### src/rtl/s2p_ctrl_if.sv
// Bus between a bit-serial source / word consumer and the s2p_ctrl capture controller.
// Word handshake: dout moves on any edge where dout_valid and dout_ready are both high; dout is stable while dout_valid=1 and dout_ready=0.
interface s2p_ctrl_if #(
  parameter int WIDTH = 8
);
  localparam int CW = $clog2(WIDTH + 1);

  logic             start;
  logic             abort;
  logic             sin;
  logic             sin_valid;
  logic             dout_ready;
  logic [WIDTH-1:0] dout;
  logic             dout_valid;
  logic             busy;
  logic [CW-1:0]    bit_cnt;
  logic             overrun;

  modport master (
    output start, abort, sin, sin_valid, dout_ready,
    input  dout, dout_valid, busy, bit_cnt, overrun
  );

  modport slave (
    input  start, abort, sin, sin_valid, dout_ready,
    output dout, dout_valid, busy, bit_cnt, overrun
  );
endinterface

### src/rtl/s2p_ctrl.sv
// Serial-to-parallel capture controller: frame FSM plus bit counter gate a clock-enabled
// shift register, and the finished word is moved into a valid/ready holding register.
module s2p_ctrl #(
  parameter int WIDTH     = 8,
  parameter bit MSB_FIRST = 1'b1
) (
  input  logic         clk,
  input  logic         rst,
  s2p_ctrl_if.slave    bus
);
  localparam int CW = $clog2(WIDTH + 1);
  localparam logic [CW-1:0] LAST = CW'(WIDTH - 1);

  typedef enum logic {
    IDLE  = 1'b0,
    SHIFT = 1'b1
  } state_t;

  state_t           state_q, state_d;
  logic [CW-1:0]    cnt_q, cnt_d;
  logic [WIDTH-1:0] sr_q, sr_d;
  logic [WIDTH-1:0] dout_q, dout_d;
  logic             dv_q, dv_d;
  logic             ovr_q, ovr_d;
  logic             shift_en;
  logic             complete;

  always_comb begin
    state_d  = state_q;
    cnt_d    = cnt_q;
    shift_en = 1'b0;
    complete = 1'b0;
    case (state_q)
      IDLE: begin
        if (bus.start) begin
          state_d = SHIFT;
          cnt_d   = '0;
        end
      end
      SHIFT: begin
        // abort wins over a same-cycle final bit, so that bit never reaches the register
        if (bus.abort) begin
          state_d = IDLE;
          cnt_d   = '0;
        end else if (bus.sin_valid) begin
          shift_en = 1'b1;
          if (cnt_q == LAST) begin
            complete = 1'b1;
            state_d  = IDLE;
            cnt_d    = '0;
          end else begin
            cnt_d = cnt_q + CW'(1);
          end
        end
      end
      default: begin
        state_d = IDLE;
        cnt_d   = '0;
      end
    endcase
  end

  always_comb begin
    sr_d = sr_q;
    if (shift_en) begin
      sr_d = MSB_FIRST ? {sr_q[WIDTH-2:0], bus.sin} : {bus.sin, sr_q[WIDTH-1:1]};
    end
  end

  // The completing word is taken from sr_d so the final bit lands in dout on the same edge.
  always_comb begin
    dout_d = dout_q;
    dv_d   = dv_q;
    ovr_d  = ovr_q;
    if (complete) begin
      if (!dv_q || bus.dout_ready) begin
        dout_d = sr_d;
        dv_d   = 1'b1;
      end else begin
        ovr_d = 1'b1;
      end
    end else if (dv_q && bus.dout_ready) begin
      dv_d = 1'b0;
    end
  end

  always_ff @(posedge clk or posedge rst) begin
    if (rst) begin
      state_q <= IDLE;
      cnt_q   <= '0;
      sr_q    <= '0;
      dout_q  <= '0;
      dv_q    <= 1'b0;
      ovr_q   <= 1'b0;
    end else begin
      state_q <= state_d;
      cnt_q   <= cnt_d;
      sr_q    <= sr_d;
      dout_q  <= dout_d;
      dv_q    <= dv_d;
      ovr_q   <= ovr_d;
    end
  end

  assign bus.dout       = dout_q;
  assign bus.dout_valid = dv_q;
  assign bus.busy       = (state_q == SHIFT);
  assign bus.bit_cnt    = cnt_q;
  assign bus.overrun    = ovr_q;
endmodule

### src/flat_wrapper.sv
// flat-port wrapper written by rule: the top's interface ports become plain ports
module s2p_ctrl_flat 
#(
  parameter int WIDTH     = 8,
  parameter bit MSB_FIRST = 1'b1
)
  (clk, rst, bus_start, bus_abort, bus_sin, bus_sin_valid, bus_dout_ready, bus_dout, bus_dout_valid, bus_busy, bus_bit_cnt, bus_overrun);
  s2p_ctrl_if #(.WIDTH(WIDTH)) bus_i ();
  input  logic clk;
  input  logic rst;
  input wire logic [$bits(bus_i.start)-1:0] bus_start;
  input wire logic [$bits(bus_i.abort)-1:0] bus_abort;
  input wire logic [$bits(bus_i.sin)-1:0] bus_sin;
  input wire logic [$bits(bus_i.sin_valid)-1:0] bus_sin_valid;
  input wire logic [$bits(bus_i.dout_ready)-1:0] bus_dout_ready;
  output wire logic [$bits(bus_i.dout)-1:0] bus_dout;
  output wire logic [$bits(bus_i.dout_valid)-1:0] bus_dout_valid;
  output wire logic [$bits(bus_i.busy)-1:0] bus_busy;
  output wire logic [$bits(bus_i.bit_cnt)-1:0] bus_bit_cnt;
  output wire logic [$bits(bus_i.overrun)-1:0] bus_overrun;
  assign bus_i.start = bus_start;
  assign bus_i.abort = bus_abort;
  assign bus_i.sin = bus_sin;
  assign bus_i.sin_valid = bus_sin_valid;
  assign bus_i.dout_ready = bus_dout_ready;
  assign bus_dout = bus_i.dout;
  assign bus_dout_valid = bus_i.dout_valid;
  assign bus_busy = bus_i.busy;
  assign bus_bit_cnt = bus_i.bit_cnt;
  assign bus_overrun = bus_i.overrun;
  s2p_ctrl #(.WIDTH(WIDTH), .MSB_FIRST(MSB_FIRST)) u_core (.clk(clk), .rst(rst), .bus(bus_i));
endmodule
### config.mk
export PLATFORM = ihp-sg13g2
export DESIGN_NAME = s2p_ctrl_flat
export DESIGN_NICKNAME = d
export VERILOG_FILES = /design/src/rtl/s2p_ctrl_if.sv /design/src/rtl/s2p_ctrl.sv /design/src/flat_wrapper.sv
export SDC_FILE = /design/constraint.sdc
export NUM_CORES = 1
export LEC_CHECK = 0
export ABC_AREA = 1
export ABC_CLOCK_PERIOD_IN_PS = 1100
export BUFFER_PORTS_ARGS = -buffer_cell sg13g2_buf_2
export CORE_MARGIN = 22
export CORE_UTILIZATION = 45
export CTS_BUF_LIST = sg13g2_buf_4
export DETAILED_ROUTE_END_ITERATION = 8
export GPL_TIMING_DRIVEN = 0
export PLACE_DENSITY = 0.71
export SYNTH_ARGS = -nofsm -noshare
export SYNTH_HDL_FRONTEND = slang
export SYNTH_SLANG_ARGS = --single-unit
### constraint.sdc
create_clock -name clk -period 1.1 [get_ports clk]
set_input_delay 0.055 -clock clk [delete_from_list [all_inputs] [get_ports clk]]
set_output_delay 0.055 -clock clk [all_outputs]
set_load 0.05 [all_outputs]
==> impl_metrics.tcl <==
set metrics [dict create \
    vias 747 \
    ant_nets 0 \
    synth.area.top_cells "dfrbpq_1, nand2_1, o21ai_1" \
    grt_pass1_wl_um 4920 \
    synth_area_leader_cell "dfrbpq_1" \
    leakagePower_nw 114 \
    timing.critical_path.buf_inv 4 \
    rows 16 \
    vias_per_cell 5.22 \
    cp.required_ns 1.17 \
    cp-end-kind "register" \
    grt_start_max_net_pins 9 \
    startpoint "u_core.bus.busy$_DFF_PP0_" \
    start_util 0.473 \
    worstPathMaxFanout 8 \
    peakVddDrop_uv 7470 \
    cts_tree "built" \
    wl_per_cell_um 21.4 \
    final-setup-viol-count 0 \
    drt_pre_antenna_iters 4 \
    syn-cell-area_um2 1800 \
    placed_cell_area_um2 2030 \
    r2r_start "u_core.bus.busy$_DFF_PP0_" \
    crit_slowest_cell "dfrbpq_2" \
    fmax_mhz 1020 \
    overflow 0 \
    ys_seq_elements 23 \
    place_ws_ns -0.0711 \
    coreArea_um2 3800 \
    r2r_end "u_core.bus.dout[3]$_DFFE_PP0P_" \
    worstPathCellList "inv_4 -> nor2_2 -> nand2_2 -> buf_4 -> inv_4 -> buf_4 -> nand2_1 -> nand2_1 -> nand2_1 -> nand2_1" \
    top_usage_layer "Metal2" \
    path_clk_slew_ns 0.04 \
    dp_hpwl_um 2310 \
    timing.critical_path.mode_cell "nand2_1" \
    die_area_um2 11500 \
    slew_viol_final 0 \
    critPathLaunchType "register" \
    critPathArrivalTime_ns 1.05 \
    root_buffer "buf_4" \
    grtUsageTotal 0.0419 \
    finalCriticalPeriod_ns 0.980 \
    worst_slew_pin_slew_ns 0.280 \
    skew_ns 0.000699 \
    max_cap_viol_count 0 \
    use_metal4 0 \
    run_status "complete, no violations" \
    critical-path-top-delay-family "simple AND/OR/NAND/NOR gates" \
    area_growth_pct 20.4 \
    crit_type "register to register" \
    hp-class "primary input to register" \
    synthCells 107 \
    ys_seq_area_frac 0.626 \
    rsz0062_at_grt "no" \
    slowest_delay_ns 0.22 \
    cts-hold-fix-buffers 0 \
    drv_fanout 0 \
    die_x_um 107 \
    portBuffers 21 \
    cts_buffers 5 \
    hold_path_end "u_core.bus.busy$_DFF_PP0_" \
    clkLatencyLatePin_ns 0.19 \
    wl_um 3070 \
    syn_nets 114 \
    ys_warn_count 1 \
    nNetsFinal 151 \
    use_metal2 0.115 \
    htreeDepth 2 \
    drc 0 \
    grt_pass1_vias 758 \
    min_from "bus_start" \
    clockBufferDepth 2 \
    die_h_um 107 \
    drive_gt1_frac 0.273 \
    yosysMostFrequentCell "nand2_1" \
    yosys.area.top_type_share 0.626 \
    initialDrtViolationCount 54 \
    antenna_found_initial 0 \
    reg2regPathDepth 10 \
    grt_util_metal3 0.0604 \
    synth_common_cells "nand2_1, dfrbpq_1, o21ai_1" \
    power_density_nw_per_um2 844 \
    final_area_um2 2170 \
    io_pins 22 \
    hold_depth 3 \
    r2r_setup_slack_ns 0.12 \
    fin_ws_ns 0.120 \
    synth_top_flop_cell "dfrbpq_1" \
    period_share 0.891 \
    gp_congestion 0.499 \
    avgSynthCellArea_um2 16.8 \
    slew_headroom 0.888 \
    cts_sinks 23 \
    finalHoldViolations 0 \
    tap_cells 0 \
    synth_cell_types 18 \
    antenna_cells 0 \
]
-- final cells by class --
cell class                 instances  area, um^2
clock buffer                       5        72.6
clock inverter                     1        5.44
multi-input combinational         77         621
inverter                           6        45.4
buffer                             1        7.26
sequential                        23        1130
timing repair buffer              30         287
fill                             210        1640
-- sequential cells by signal (all words and copies together), names as in the netlist --
| register | cells |
|---|---|
| u_core.bus.dout_valid | 1 |
| u_core.sr_q | 8 |
| u_core.bus.busy | 1 |
| u_core.bus.dout | 8 |
| u_core.bus.overrun | 1 |
| u_core.bus.bit_cnt | 4 |
-- kinds of logic (layout without fill, tap and decap cells) --
group                  count (synthesis)  after routing  share of synthesized area
muxes                                  1              1                     0.0111
DFF                                   23             23                      0.626
buffers and inverters                  7             43                     0.0292
and+or+nand+nor                       71             71                      0.308
AOI/OAI and AO/OA                      5              5                     0.0252
-- placed cells by master (no fill, tap or decap) --
master and n:
nor2_1 4, nand3_1 1, buf_1 7, mux2_2 1
dfrbpq_1 22, buf_8 1, o21ai_1 5, nor2b_2 2
nand4_1 1, nor2_2 1, nand2_2 2, nor2b_1 1
buf_2 21, nand2_1 55, dfrbpq_2 1, inv_1 4
and2_1 1, nand2b_1 2, nand3b_1 1, inv_2 1
buf_4 7, inv_4 2
-- stage by stage --
step,util,hold slack [ns],cells,setup TNS (ns),total power [mW]
after floorplan,-,0.154,107,0,1.43
after CTS,0.556,0.0274,140,0,1.83
after global placement,0.523,0.230,128,0,1.47
final,0.570,0.0333,143,0,1.83
after global routing,0.570,0.0370,143,0,1.89
after detailed placement,0.535,0.231,134,-0.391,1.49
-- metal layers --
metal | share of wire | vias up | wire length, um
Metal4 | 0.010 | 0 | 31
Metal2 | 0.59 | 321 | 1810
Metal3 | 0.40 | 6 | 1220
Metal1 | - | 420 | -
Metal5 | 0 | - | 0
-- worst reg2reg max path: stages, from the launching register on --
cell      delay, ns
dfrbpq_2       0.22
inv_4          0.03
nor2_2         0.10
nand2_2        0.07
buf_4          0.11
inv_4          0.03
buf_4          0.10
nand2_1        0.05
nand2_1        0.06
nand2_1        0.06
nand2_1        0.04
-- where the power goes --
part	total [mW]	internal (mW)	switching [mW]
Clock	0.348	0.170	0.178
Combinational	0.170	0.0645	0.105
Sequential	1.31	1.27	0.0377
Total	1.83	1.51	0.321
-- timing repair --
| action | CTS | global route |
|---|---|---|
| endpoints found under the setup margin | 8 | 9 |
| setup buffers | 0 | 3 |
| pin swaps | 0 | 1 |
| gates resized for setup | 2 | 3 |
-- worst max-delay path by stage --
| stage | endpoint | cells past startpoint |
|---|---|---|
| after global routing | u_core.bus.dout[3]$_DFFE_PP0P_ | 10 |
| final | u_core.bus.dout[3]$_DFFE_PP0P_ | 10 |
| after floorplan | u_core.bus.dout[0]$_DFFE_PP0P_ | 6 |
| after CTS | u_core.bus.dout[3]$_DFFE_PP0P_ | 10 |
| after global placement | u_core.bus.dout[2]$_DFFE_PP0P_ | 6 |
| after detailed placement | u_core.bus.dout[3]$_DFFE_PP0P_ | 10 |
Note: power is estimated with default switching activity, not from simulation.
